**src/rtl/noc_pkg.sv**
```systemverilog
// ----------------------------------------------------------------------------
// noc_pkg
// Shared types and constants for the mesh NoC router.
//   - router_i_t : flit format (head/tail markers, XY destination, payload)
//   - PORT_*     : output port encodings of the 5-port router
//   - route_xy   : dimension-ordered (X first, then Y) routing function
// ----------------------------------------------------------------------------
package noc_pkg;

    localparam int COORD_W    = 4;
    localparam int PAYLOAD_W  = 16;

    // Number of router output ports and the width of a port index.
    localparam int PORT_NUM   = 5;
    localparam int PORT_WIDTH = 3;

    localparam logic [PORT_WIDTH-1:0] PORT_L = 3'd0;
    localparam logic [PORT_WIDTH-1:0] PORT_E = 3'd1;
    localparam logic [PORT_WIDTH-1:0] PORT_W = 3'd2;
    localparam logic [PORT_WIDTH-1:0] PORT_N = 3'd3;
    localparam logic [PORT_WIDTH-1:0] PORT_S = 3'd4;

    typedef struct packed {
        logic [COORD_W-1:0] x;
        logic [COORD_W-1:0] y;
    } coord_t;

    typedef struct packed {
        logic                 head;
        logic                 tail;
        coord_t               dst;
        logic [PAYLOAD_W-1:0] payload;
    } router_i_t;

    typedef enum logic {
        ST_IDLE   = 1'b0,
        ST_ACTIVE = 1'b1
    } iu_state_e;

    // X dimension is resolved completely before Y, which keeps the mesh
    // deadlock-free without virtual channels.
    function automatic logic [PORT_WIDTH-1:0] route_xy(
        input coord_t             dst,
        input logic [COORD_W-1:0] my_x,
        input logic [COORD_W-1:0] my_y
    );
        logic [PORT_WIDTH-1:0] port;
        if (dst.x > my_x)      port = PORT_E;
        else if (dst.x < my_x) port = PORT_W;
        else if (dst.y > my_y) port = PORT_N;
        else if (dst.y < my_y) port = PORT_S;
        else                   port = PORT_L;
        return port;
    endfunction

endpackage

```
**src/rtl/flit_fifo.sv**
```systemverilog
// ----------------------------------------------------------------------------
// flit_fifo
// Circular-buffer FIFO for router flits. The head entry is presented
// combinationally from the read pointer, so a flit written at edge N is
// visible on o_data right after edge N. No bypass path: a full FIFO refuses
// a write even while the same cycle pops.
// Ports:
//   clk, rst_n  : clock, asynchronous active-low reset
//   i_push      : write i_data (ignored when full)
//   i_data      : flit to write
//   i_pop       : discard the head entry (ignored when empty)
//   o_data      : head entry
//   o_empty     : no entries held
//   o_full      : DEPTH entries held
//   o_count     : number of entries held
// ----------------------------------------------------------------------------
module flit_fifo
    import noc_pkg::*;
#(
    parameter int  DEPTH = 4,
    parameter type T     = router_i_t
) (
    input  logic                       clk,
    input  logic                       rst_n,
    input  logic                       i_push,
    input  T                           i_data,
    input  logic                       i_pop,
    output T                           o_data,
    output logic                       o_empty,
    output logic                       o_full,
    output logic [$clog2(DEPTH):0]     o_count
);

    localparam int PTR_W = $clog2(DEPTH);
    localparam int CNT_W = PTR_W + 1;

    T                   r_mem [DEPTH];
    logic [PTR_W-1:0]   r_wptr;
    logic [PTR_W-1:0]   r_rptr;
    logic [CNT_W-1:0]   r_count;

    logic               w_push;
    logic               w_pop;

    assign o_empty = (r_count == '0);
    assign o_full  = (r_count == CNT_W'(DEPTH));
    assign o_count = r_count;
    assign o_data  = r_mem[r_rptr];

    assign w_push = i_push && !o_full;
    assign w_pop  = i_pop  && !o_empty;

    // Storage is data only; its contents are meaningless while empty, so it
    // carries no reset.
    always_ff @(posedge clk) begin
        if (w_push) begin
            r_mem[r_wptr] <= i_data;
        end
    end

    // Pointers are power-of-two wide and wrap without explicit compare.
    always_ff @(posedge clk or negedge rst_n) begin
        if (!rst_n) begin
            r_wptr  <= '0;
            r_rptr  <= '0;
            r_count <= '0;
        end else begin
            if (w_push) r_wptr <= r_wptr + 1'b1;
            if (w_pop)  r_rptr <= r_rptr + 1'b1;
            case ({w_push, w_pop})
                2'b10:   r_count <= r_count + 1'b1;
                2'b01:   r_count <= r_count - 1'b1;
                default: r_count <= r_count;
            endcase
        end
    end

endmodule

```
**src/rtl/input_unit.sv**
```systemverilog
// ----------------------------------------------------------------------------
// input_unit
// Router input port: buffers flits, routes each head flit with XY routing,
// and holds that route (wormhole) until the tail flit crosses the crossbar.
// Ports:
//   clk, rst_n   : clock, asynchronous active-low reset
//   in_valid_i   : upstream flit valid
//   in_flit_i    : upstream flit
//   in_ready_o   : FIFO has room (registered-count based)
//   flit_o       : FIFO head flit toward the crossbar
//   port_o       : output port held for the current packet
//   req_o        : crossbar request (route held and a flit is waiting)
//   grt_i        : crossbar grant vector, one bit per output port
//   err_o        : one-cycle pulse when an orphan body/tail flit is dropped
// ----------------------------------------------------------------------------
module input_unit
    import noc_pkg::*;
#(
    parameter int DEPTH = 4,
    parameter int MY_X  = 0,
    parameter int MY_Y  = 0
) (
    input  logic                  clk,
    input  logic                  rst_n,
    input  logic                  in_valid_i,
    input  router_i_t             in_flit_i,
    output logic                  in_ready_o,
    output router_i_t             flit_o,
    output logic [PORT_WIDTH-1:0] port_o,
    output logic                  req_o,
    input  logic [PORT_NUM-1:0]   grt_i,
    output logic                  err_o
);

    localparam logic [COORD_W-1:0] L_MY_X = COORD_W'(MY_X);
    localparam logic [COORD_W-1:0] L_MY_Y = COORD_W'(MY_Y);

    iu_state_e               r_state;
    iu_state_e               w_state_nxt;
    logic [PORT_WIDTH-1:0]   r_port;
    logic [PORT_WIDTH-1:0]   w_port_nxt;

    router_i_t               w_head;
    logic                    w_empty;
    logic                    w_full;
    logic [$clog2(DEPTH):0]  w_count;
    logic                    w_push;
    logic                    w_pop;
    logic                    w_grant_hit;

    assign w_push     = in_valid_i && !w_full;
    assign in_ready_o = !w_full;

    flit_fifo #(
        .DEPTH (DEPTH),
        .T     (router_i_t)
    ) u_fifo (
        .clk     (clk),
        .rst_n   (rst_n),
        .i_push  (w_push),
        .i_data  (in_flit_i),
        .i_pop   (w_pop),
        .o_data  (w_head),
        .o_empty (w_empty),
        .o_full  (w_full),
        .o_count (w_count)
    );

    // The count is kept inside the FIFO; only empty/full are consumed here.
    logic w_count_unused;
    assign w_count_unused = ^w_count;

    assign flit_o = w_head;
    assign port_o = r_port;

    // Only the grant for the held port matters; all others are ignored.
    assign w_grant_hit = grt_i[r_port];

    always_ff @(posedge clk or negedge rst_n) begin
        if (!rst_n) begin
            r_state <= ST_IDLE;
            r_port  <= PORT_L;
        end else begin
            r_state <= w_state_nxt;
            r_port  <= w_port_nxt;
        end
    end

    // req_o and err_o come only from registered state and the FIFO head, so
    // grt_i has no combinational path to any output; it only steers the pop.
    always_comb begin
        w_state_nxt = r_state;
        w_port_nxt  = r_port;
        w_pop       = 1'b0;
        req_o       = 1'b0;
        err_o       = 1'b0;
        case (r_state)
            ST_IDLE: begin
                if (!w_empty) begin
                    if (w_head.head) begin
                        // Route is latched now; the request follows next cycle.
                        w_port_nxt  = route_xy(w_head.dst, L_MY_X, L_MY_Y);
                        w_state_nxt = ST_ACTIVE;
                    end else begin
                        // Body/tail with no owning head: drop it.
                        w_pop = 1'b1;
                        err_o = 1'b1;
                    end
                end
            end
            ST_ACTIVE: begin
                // An empty FIFO mid-packet drops the request but keeps the route.
                req_o = !w_empty;
                if (!w_empty && w_grant_hit) begin
                    w_pop = 1'b1;
                    if (w_head.tail) begin
                        w_state_nxt = ST_IDLE;
                    end
                end
            end
            default: begin
                w_state_nxt = ST_IDLE;
            end
        endcase
    end

endmodule
```
**config.mk**
```make
export PLATFORM = ihp-sg13g2
export DESIGN_NAME = input_unit
export DESIGN_NICKNAME = d
export VERILOG_FILES = /design/src/rtl/noc_pkg.sv /design/src/rtl/flit_fifo.sv /design/src/rtl/input_unit.sv
export SDC_FILE = /design/constraint.sdc
export NUM_CORES = 1
export LEC_CHECK = 0
export BUFFER_PORTS_ARGS = -buffer_cell sg13g2_buf_2
export CAP_MARGIN = 20
export CORE_UTILIZATION = 56
export DETAILED_ROUTE_END_ITERATION = 7
export PLACE_DENSITY = 0.89
export SETUP_SLACK_MARGIN = 0.1
export SLEW_MARGIN = 5
export SYNTH_ARGS = -nofsm -noshare
export SYNTH_HDL_FRONTEND = slang
export SYNTH_SLANG_ARGS = --single-unit
```
**constraint.sdc**
```tcl
create_clock -name clk -period 1.5 [get_ports clk]
set_clock_uncertainty 0.1 [all_clocks]
set_input_delay 0.3 -clock clk [delete_from_list [all_inputs] [get_ports clk]]
set_output_delay 0.3 -clock clk [all_outputs]
set_load 0.02 [all_outputs]
```
**Word-level counts from Yosys, hierarchy flattened**

Memory sizes are Yosys's and may differ from the RTL's.
Cells that the tools add are included.

- Multiplexer cells: 18
- Bitwise logic cells: 2
- Eq/ne operators: 3
- Reductions and logical operators: 9
- Order comparisons: 3
- Add/sub/neg operators: 4

Operator list:

| kind | number |
|---|---|
| 1-bit two-way mux | 12 |
| 4-bit by 1-bit greater-than comparator with 1-bit output, second input constant | 2 |
| 3-bit one-hot mux with 2 select lines | 1 |
| 2-bit by 1-bit adder with 2-bit output, second input constant | 2 |
| 1-bit logical AND | 4 |
| 3-bit by 4-bit < comparator with 1-bit output, second input constant | 1 |
| 2-bit two-way mux | 2 |
| 1-bit one-hot mux with 2 select lines | 2 |
| 3-bit by 1-bit adder with 3-bit output, second input constant | 1 |
| 1-bit binary-select mux with 3-bit select | 1 |
| 3-bit equality test, second input constant | 1 |
| 3-bit zero test | 1 |
| 3-bit AND reduction | 1 |
| 3-bit by 1-bit subtractor with 3-bit output, second input constant | 1 |
| 2-bit by 1-bit equality test with 1-bit output, second input constant | 1 |
| 2-bit equality test, second input constant | 1 |
| 1-bit zero test | 2 |
| 1-bit inverter | 2 |
| 2-bit nonzero test | 1 |

- Memories kept: 1
- RAM bits: 104
- Bits of input ports: 34
- Logic and storage cells: 45
- Flip-flop bits (word level): 11
- Output and inout port bits: 32

Memory list:

| name | depth | width | read ports | clocked after memory_dff | wr ports | RTL line | RTL |
|---|---|---|---|---|---|---|---|
| u_fifo.r_mem | 4 | 26 | 1 | 0 | 1 | flit_fifo.sv:37 | `T r_mem [DEPTH];` |

**Longest topological paths before layout**

Gate-level depths: netlist of the first run.

- Word-level depth: 8
- Gate-level depth with buffers: 8
- Mapped depth without buffers: 5

**By module**

From an unflattened synthesis of the first run, not the netlist that was laid out.

- Cells, all modules: 326
- Area, all modules: 9696.2 µm²

Modules (own cells, without submodules):

| module | cells each | sequential area each (µm²) | times used | area an instance (µm²) |
|---|---|---|---|---|
| flit_fifo | 305 | 5437.8 | 1 | 9324.2 |
| input_unit | 21 | 147.0 | 1 | 372.0 |

**Least setup slack after synthesis of the first run**

No wires, ideal clock.

- Path type: reg2out
- Start: reg u_fifo.r_rptr[0]
- End: out flit_o[10] (netlist bit)
- Slack: 0.152 ns
- Data required time: 1.100 ns
- Arrival: 0.948 ns
- Stages on the path, launching flop included: 5
- Path through: dfrbpq_1 -> buf_16 -> buf_8 -> buf_2 -> mux4_1

RTL lines:

| what | RTL line | RTL |
|---|---|---|
| start, declared | flit_fifo.sv:39 | `logic [PTR_W-1:0] r_rptr;` |
| start signal, assigned | flit_fifo.sv:69 | `if (w_pop) r_rptr <= r_rptr + 1'b1;` |
| end, declared | input_unit.sv:28 | `output router_i_t flit_o,` |

==> flow_summary_export.csv, run 1 <==
group,metric,value,unit
setup_path,r2r_start,"u_fifo.r_rptr[0]$_DFFE_PN0P_",
route,drtPass1Iterations,4,
job,cap_violations,0,
clocking,cts_root_buf,"buf_4",
outcome,status,"finished with violations",
yosys,synth_area_leaders,"dfrbpq_1 (59%), mux2_1 (21%), mux4_1 (11%), buf_4 (1.5%), buf_8 (1.5%)",
timing,fin_crit_sh,1.08,
clocking,htree_levels,5,
timing,hold-worst-slack,100,ps
place,hpwl,11.2,mm
yosys,synth_warnings,1,
setup_path,cp.arrival,1230,ps
timing,worst_slew_pin_slew,261,ps
grt,grt_pass1_vias,3698,
layout,fill_cells,533,
clocking,clock_sinks,114,
clocking,tritoncts,"built",
floorplan,start_util,0.584,
layout,layout.nets,636,
route,drt_iter0_markers,147,
setup_path,slowest_stage,"mux4_1",
timing,drv_slew,0,
setup_path,r2r_end,"port_o[0]$_DFFE_PN0P_",
timing,hold_violations,0,
min_path,hold_depth,4,
timing,worst_slack,-127,ps
setup_path,rr_worst_depth,10,
timing,drv_fanout,1,
setup_path,crit_chain,"buf_1, buf_8, mux4_1, buf_8",
yosys,ys_ff_latch,114,
floorplan,pin_count,66,
floorplan,die-width,165,um
timing,relSlewSlack,0.896,
place,dp_slack,5.99,ps
clocking,cts_buffer_depth,3,
route,num_vias,3424,
setup_path,rrSetupSlack,-70,ps
yosys,syn_area_per_cell,29.5,um2
min_path,whs_endpoint,"u_fifo.o_count[2]$_DFFE_PN0P_",
setup_path,worstSetupPathType,"flip-flop to primary output",
place,port_buffers,63,
timing,rsz0062_at_grt,"true",
min_path,hp-start,"in_valid_i",
layout,syn_to_final_growth,34.4,%
timing,fmax,615,MHz
setup_path,crit_required,1100,ps
setup_path,critPathMaxStageDelay,280,ps
route,via_per_inst,5.58,
floorplan,rows,33,
setup_path,startpoint_type,"flip-flop",
timing,finalSetupViolCount,31,
yosys,syn-cell-area,9410,um2
route,route.detailed.drc,0,
setup_path,crit_fanout,4,
yosys,yosysTopAreaCell,"dfrbpq_1",
layout,diodes,0,
route,wl_per_cell,28.4,um
outcome,violations,"max-fanout violations, negative setup slack",
clocking,insertion_delay,430,ps
yosys,yosysMostFrequentCell,"dfrbpq_1",
grt,grt_max_degree,17,
floorplan,die_area,27100,um2
timing,fin_crit,1630,ps
yosys,ys.flop_type,"dfrbpq_1",
yosys,yosys-top-cells-count,"dfrbpq_1 (114), mux2_1 (107), mux4_1 (27), buf_4 (10), nand2_1 (7)",
setup_path,timing.critical_path.mode_cell,"buf_8",
floorplan,core,16100,um2
yosys,ys_seq_area_frac,0.593,
clocking,clkSlewWorstSetupHoldPaths,40,ps
timing,tns,-1960,ps
yosys,netlist.area_leader.share,0.593,
route,drt-total-wl,17.4,mm
floorplan,fp.dieH,165,um
yosys,syn_inst,319,
pwr,ir_worst_vdd,0.0145,V
min_path,hp-class,"primary input to flip-flop",
clocking,cts_buffers,49,
place,gp_congestion,0.481,
grt,grt.total_usage,0.0851,
setup_path,cp-startpoint,"u_fifo.r_rptr[0]$_DFFE_PN0P_",
grt,grt_antenna_before_repair,0,
yosys,synth_cell_types,31,
floorplan,taps,0,
layout,drive_above_1_share,0.262,
pwr,leakagePower,341,nW
grt,overflow,0,
route,postRouteAntennaNets,0,
setup_path,endpoint_kind,"primary output",
pwr,pwr_density_cell,1160,nW/um2
grt,grt_pass1_wl,25.7,mm
what timing repair did:
item / CTS / global route
endpoints found under the hold margin: 99 / 0
resized for setup: 28 / 21
setup buffers: 9 / 18
hold buffers: 27 / 0
setup endpoints to repair: 29 / 108
pin swaps: 4 / 4
logic make-up (layout without fill, tap and decap cells):
group | after synthesis | after routing | share of synthesized area
compound gates | 8 | 8 | 0.00945
xor+xnor | 6 | 6 | 0.00925
buf+inv | 27 | 219 | 0.0426
flops | 114 | 114 | 0.593
mux | 134 | 134 | 0.316
other cells | 2 | 105 | 0.00154
simple gates | 28 | 28 | 0.0281
worst max-delay path by stage:
stage / slack, ps / end
5_1_grt: -200 / flit_o[20]
4_1_cts: -120 / flit_o[0]
2_1_floorplan: 150 / flit_o[10]
3_3_place_gp: 60 / port_o[0]$_DFFE_PN0P_
6_report: -130 / flit_o[22]
3_5_place_dp: 6 / port_o[0]$_DFFE_PN0P_
worst max-delay path: cells and delay by family (launching register included):
kind	cells	cell delay [ps]
flops	1	220
mux	1	280
buf+inv	3	310
layout by cell type (no fill, tap or decap), types with 2 or more instances in the layout:
| cell | count |
|---|---|
| nor4_2 | 2 |
| inv_1 | 19 |
| buf_4 | 39 |
| tiehi | 104 |
| xnor2_1 | 4 |
| nand3_1 | 2 |
| xor2_1 | 2 |
| buf_2 | 68 |
| nor2_2 | 3 |
| dlygate4sd3_1 | 27 |
| a21oi_2 | 3 |
| o21ai_1 | 3 |
| buf_16 | 3 |
| mux2_1 | 107 |
| nor2b_1 | 2 |
| nor2_1 | 2 |
| dfrbpq_2 | 6 |
| mux4_1 | 27 |
| dfrbpq_1 | 108 |
| buf_8 | 31 |
| buf_1 | 32 |
| nor3_2 | 4 |
| nand2_1 | 7 |
sequential cells by signal (all words and copies together) (netlist names):
name,cells
u_fifo.r_wptr,2
u_fifo.o_count,3
port_o,2
r_state,1
u_fifo.r_rptr,2
u_fifo.r_mem,104
layout make-up:
type	instances	area (um2)	area share
Clock buffer	49	856	0.0677
Clock inverter	14	76.2	0.00602
Inverter	5	27.2	0.00215
Multi-Input combinational cell	176	3470	0.274
Sequential cell	114	5600	0.442
Tie cell	105	762	0.0602
Timing Repair Buffer	151	1870	0.148
stage by stage:
stage	instances	total power, mW	area [um2]	utilization
final	614	14.7	12700	0.785
after global routing	614	15.4	12700	0.785
after CTS	596	14.2	12300	0.766
after detailed placement	497	11.2	10700	0.664
after global placement	497	11.0	10700	0.664
after floorplan	422	9.96	10200	-
power breakdown:
group | internal, mW | switching [mW] | total (mW)
combinational | 3.19 | 2.08 | 5.28
clock | 1.61 | 0.963 | 2.57
sequential | 6.23 | 0.628 | 6.86
total | 11.0 | 3.67 | 14.7
per-layer routing:
| layer | wire, um | share of wire | vias up | track usage |
|---|---|---|---|---|
| Metal5 | 0 | 0 | - | 0 |
| Metal3 | 6880 | 0.39 | 63 | 0.126 |
| Metal2 | 10200 | 0.59 | 1596 | 0.223 |
| Metal1 | - | - | 1765 | - |
| Metal4 | 346 | 0.020 | 0 | 0.00169 |
Note: power is estimated with default switching activity, not from simulation.
==> run 2, diff against run 1 <==
BUFFER_PORTS_ARGS = -buffer_cell sg13g2_buf_4   (was -buffer_cell sg13g2_buf_2)
CORE_UTILIZATION = 57   (was 56)
PLACE_DENSITY = 0.9   (was 0.89)
==> flow_summary_export.csv, run 2 (synthesis results as in run 1) <==
group,metric,value,unit
setup_path,crit_required,1100,ps
pwr,pwr_density_cell,1150,nW/um2
clocking,htree_levels,5,
place,port_buffers,63,
setup_path,endpoint_kind,"primary output",
layout,fill_cells,495,
route,num_vias,3416,
floorplan,taps,0,
timing,worst_slew_pin_slew,221,ps
pwr,p_int,11.1,mW
place,dp_cells,495,
outcome,violations,"max-fanout violations, negative setup slack",
layout,drive_above_1_share,0.255,
timing,drv_slew,0,
route,drt_iter0_markers,172,
setup_path,timing.critical_path.mode_cell,"buf_8",
setup_path,slowest_stage,"mux4_1",
timing,hold-worst-slack,65.5,ps
timing,drv_fanout,1,
grt,grt_antenna_before_repair,0,
pwr,p_sw_frac,0.250,
timing,relSlewSlack,0.912,
layout,regMostFlops,"u_fifo.r_mem",
clocking,clock_sinks,114,
timing,fin_crit,1610,ps
pwr,ir_worst_vdd,0.0165,V
clocking,clkSlewWorstSetupHoldPaths,40,ps
grt,grt_pass1_wl,26.8,mm
clocking,tritoncts,"built",
clocking,cts_buffers,49,
place,hpwl,11.2,mm
floorplan,rows,33,
floorplan,die_area,26700,um2
setup_path,rr_worst_depth,8,
place,dp_slack,22.9,ps
grt,grt.total_usage,0.0903,
layout,layout_commonest_cell,"dfrbpq_1",
outcome,status,"finished with violations",
grt,grt_max_degree,17,
min_path,hold_depth,4,
grt,overflow,0,
min_path,hp-class,"primary input to flip-flop",
layout,final_cells,605,
floorplan,die-width,163,um
setup_path,crit_chain,"buf_8, buf_1, buf_8, mux4_1, buf_8",
route,route.detailed.drc,0,
layout,seqCellArea,5590,um2
pwr,combPwrFrac,0.359,
floorplan,fp.dieH,163,um
pwr,leakagePower,331,nW
timing,tns,-1970,ps
pwr,pwr-share-clk,0.177,
setup_path,worstSetupPathType,"flip-flop to primary output",
layout,largest_reg_flops,104,
grt,grt_pass1_vias,3773,
clocking,insertion_delay,430,ps
timing,fin_crit_sh,1.08,
clocking,cts_buffer_depth,3,
setup_path,crit_fanout,5,
layout,multi_input_area,3440,um2
setup_path,worst-path-stages,5,
timing,rsz0062_at_grt,"true",
layout,syn_to_final_growth,36.3,%
floorplan,pin_count,66,
setup_path,path_buf_inv,4,
timing,finalSetupViolCount,27,
route,drt-total-wl,17.6,mm
layout,layout.nets,627,
floorplan,start_util,0.589,
floorplan,core,16000,um2
route,drtPass1Iterations,4,
setup_path,cp_top_family,"buffers and inverters",
setup_path,critPathMaxStageDelay,240,ps
layout,final_cell_mix,"dfrbpq_1 (112), mux2_1 (107), tiehi (104)",
clocking,cts_root_buf,"buf_4",
pwr,p_sw,3.68,mW
job,cap_violations,0,
route,wl_per_cell,29.1,um
setup_path,cp.arrival,1210,ps
timing,hold_violations,0,
place,gp_congestion,0.506,
pwr,p_seq_frac,0.464,
route,via_per_inst,5.65,
timing,fmax,620,MHz
setup_path,startpoint_type,"flip-flop",
route,postRouteAntennaNets,0,
layout,diodes,0,
timing,worst_slack,-113,ps
-- run 2: cell types whose count changed in the layout (fill, tap and decap cells not counted), moves of 2 or more --
cell / change
buf_4: +64
dfrbpq_2: -4
buf_1: -11
nor3_1: +2
buf_8: -3
nor3_2: -2
dfrbpq_1: +4
buf_2: -58
-- run 2: layout make-up --
cell class,count,share of cell area
clock buffer,49,0.0668
clock inverter,14,0.00594
inverter,5,0.00212
multi-input combinational,176,0.268
sequential,114,0.436
tie,105,0.0594
timing repair buffer,142,0.162
-- run 2: timing repair --
| item | in CTS | in global routing |
|---|---|---|
| setup endpoints to repair | 29 | 61 |
| gates cloned | 0 | 0 |
| pin swaps | 2 | 3 |
| setup buffers | 11 | 9 |
| endpoints found under the hold margin | 106 | 0 |
| hold buffers | 27 | 0 |
| resized for setup | 16 | 11 |
-- run 2: power by group through the flow --
stage               combinational, mW  clock [mW]  sequential, mW
floorplan                        3.36           0            6.60
global placement                 4.65           0            6.77
detailed placement               4.73           0            6.85
CTS                              5.01        2.60            6.82
global route                     5.60        2.80            6.96
finish                           5.29        2.61            6.84
-- run 2: final timing paths --
| check | slack, ps | to | startpoint |
|---|---|---|---|
| setup reg to reg | 100 | port_o[1]$_DFFE_PN0P_ | u_fifo.r_rptr[0]$_DFFE_PN0P_ |
| min in group asynchronous | 330 | r_state$_DFF_PN0_ | rst_n |
| max in group asynchronous | 690 | u_fifo.o_count[2]$_DFFE_PN0P_ | rst_n |
| hold / removal | 70 | u_fifo.o_count[2]$_DFFE_PN0P_ | in_valid_i |
| setup / recovery | -110 | flit_o[23] | u_fifo.r_rptr[0]$_DFFE_PN0P_ |
| hold reg to reg | 220 | u_fifo.r_mem[3][10]$_DFFE_PP_ | u_fifo.r_mem[3][10]$_DFFE_PP_ |
-- run 2: per-stage QoR --
step,area (um2),util,power [mW]
6_report,12800,0.802,14.7
5_1_grt,12800,0.802,15.4
4_1_cts,12600,0.790,14.4
3_5_place_dp,11100,0.694,11.6
3_3_place_gp,11100,0.694,11.4
2_1_floorplan,10200,-,9.96
-- run 2: layer usage --
| metal | vias to the layer above | global-route usage | part of all wire | wire (um) |
|---|---|---|---|---|
| Metal4 | 0 | 0.00205 | 0.013 | 236 |
| Metal1 | 1754 | - | - | - |
| Metal5 | - | 0 | 0 | 0 |
| Metal2 | 1615 | 0.241 | 0.59 | 10400 |
| Metal3 | 47 | 0.131 | 0.40 | 6970 |
-- run 2: tightest hold or removal path: stages --
cell	delay (ps)
buf_4	60
and2_1	80
a21oi_1	80
a221oi_1	40
==> run 3, diff against run 2 <==
CORE_MARGIN = 35   (was unset)
==> flow_summary_export.csv, run 3 (synthesis results as in run 1) <==
group,metric,value,unit
outcome,status,"finished with violations",
outcome,violations,"max-fanout violations, negative setup slack",
grt,grt_max_degree,17,
setup_path,crit_fanout,5,
timing,drv_fanout,1,
clocking,htree_levels,5,
floorplan,die_area,39400,um2
timing,hold_violations,0,
timing,fmax,608,MHz
clocking,insertion_delay,440,ps
timing,tns,-2700,ps
layout,layout.nets,629,
timing,relSlewSlack,0.921,
grt,grt_pass1_wl,30.2,mm
pwr,ir_worst_vdd,0.00912,V
clocking,clkSlewWorstSetupHoldPaths,40,ps
route,wl_per_cell,34.5,um
timing,worst_slew_pin_slew,199,ps
setup_path,timing.critical_path.mode_cell,"buf_8",
floorplan,core,16000,um2
clocking,tritoncts,"built",
place,port_buffers,63,
layout,regMostFlops,"u_fifo.r_mem",
setup_path,slowest_stage,"mux4_1",
route,drtPass1Iterations,4,
timing,fin_crit_sh,1.10,
grt,overflow,0,
timing,hold-worst-slack,70.5,ps
timing,fin_crit,1640,ps
setup_path,worstSetupPathType,"flip-flop to primary output",
pwr,pwr_density_cell,1180,nW/um2
setup_path,critPathMaxStageDelay,260,ps
place,placed_area,11100,um2
min_path,hp-class,"primary input to flip-flop",
layout,final_cells,607,
floorplan,fp.dieH,198,um
clocking,clock_sinks,114,
route,route.detailed.drc,0,
job,cap_violations,0,
timing,rsz0062_at_grt,"true",
place,gp_congestion,0.516,
layout,seqCellArea,5590,um2
route,postRouteAntennaNets,0,
route,drt_iter0_markers,201,
setup_path,cp.arrival,1240,ps
setup_path,crit_chain,"buf_8, buf_16, buf_8, mux4_1, buf_4",
grt,grt_pass1_vias,3843,
clocking,cts_buffers,49,
grt,grt_antenna_before_repair,0,
layout,final_cell_mix,"dfrbpq_1 (110), mux2_1 (107), tiehi (104)",
floorplan,rows,33,
layout,multi_input_area,3460,um2
timing,finalSetupViolCount,28,
clocking,cts_buffer_depth,3,
layout,largest_reg_flops,104,
setup_path,startpoint_type,"flip-flop",
timing,drv_slew,0,
place,dp_cells,496,
floorplan,start_util,0.589,
layout,fin_area,12900,um2
route,num_vias,3659,
route,via_per_inst,6.03,
floorplan,taps,0,
layout,drive_above_1_share,0.267,
setup_path,endpoint_kind,"primary output",
floorplan,pin_count,66,
route,drt-total-wl,21.0,mm
layout,diodes,0,
floorplan,die-width,198,um
layout,layout_commonest_cell,"dfrbpq_1",
pwr,leakagePower,329,nW
grt,grt.total_usage,0.0696,
timing,worst_slack,-145,ps
clocking,cts_root_buf,"buf_4",
layout,syn_to_final_growth,37.5,%
layout,fill_cells,475,
setup_path,crit_required,1100,ps
place,hpwl,12.6,mm
[run 3: cell count changes in the layout (fill, tap and decap cells not counted), sizes merged]
cell / before / now
buf: 164 / 166
[run 3: power breakdown]
group | internal, mW | total [mW] | switching, mW
Clock | 1.61 | 2.63 | 1.02
Sequential | 6.23 | 6.93 | 0.702
Combinational | 3.45 | 5.71 | 2.26
[run 3: layer usage]
layer   vias up  track usage  wire length [um]
Metal5        -            0                 0
Metal4        0     0.000443               841
Metal3      117       0.0973              8010
Metal2     1774        0.191             12100
Metal1     1768            -                 -
[run 3: cell type report]
| class | instances | share of cell area |
|---|---|---|
| repair buffers | 144 | 0.168 |
| tie cells | 105 | 0.0589 |
| clock inverters | 14 | 0.00589 |
| clock buffers | 49 | 0.0662 |
| inverters | 5 | 0.00210 |
| flip-flops and latches | 114 | 0.432 |
| multi-input cells | 176 | 0.267 |
[run 3: timing repair]
item	in CTS	in global routing
setup buffers	15	6
endpoints found under the setup margin	30	112
pin swaps	6	3
hold buffers	27	0
gates resized for setup	26	12
endpoints found under the hold margin	109	0
[run 3: through the flow]
| step | setup slack, ps | util | power [mW] |
|---|---|---|---|
| 6_report | -145 | 0.810 | 15.3 |
| 5_1_grt | -211 | 0.810 | 15.9 |
| 4_1_cts | -147 | 0.802 | 14.9 |
| 3_5_place_dp | 57.9 | 0.695 | 11.7 |
| 3_3_place_gp | 75.6 | 0.695 | 11.5 |
| 2_1_floorplan | 152 | - | 9.96 |
[run 3: worst max-delay path, delay by kind of cell, from the launching register on]
family / cells / cell delay, ps
mux: 1 / 260
flops: 1 / 190
buf+inv: 4 / 370
[run 3: path summary, 6_finish.rpt]
| path | start | slack (ps) | cells past startpoint | end |
|---|---|---|---|---|
| max | u_fifo.r_rptr[0]$_DFFE_PN0P_ | -140 | 5 | flit_o[4] |
| min | in_valid_i | 70 | 4 | u_fifo.o_count[2]$_DFFE_PN0P_ |
| max reg2reg | u_fifo.r_rptr[0]$_DFFE_PN0P_ | -10 | 10 | port_o[0]$_DFFE_PN0P_ |
| min reg2reg | u_fifo.r_mem[2][5]$_DFFE_PP_ | 220 | 1 | u_fifo.r_mem[2][5]$_DFFE_PP_ |
| max in group asynchronous | rst_n | 740 | 3 | u_fifo.r_wptr[1]$_DFFE_PN0P_ |
| min in group asynchronous | rst_n | 340 | 2 | u_fifo.o_count[2]$_DFFE_PN0P_ |
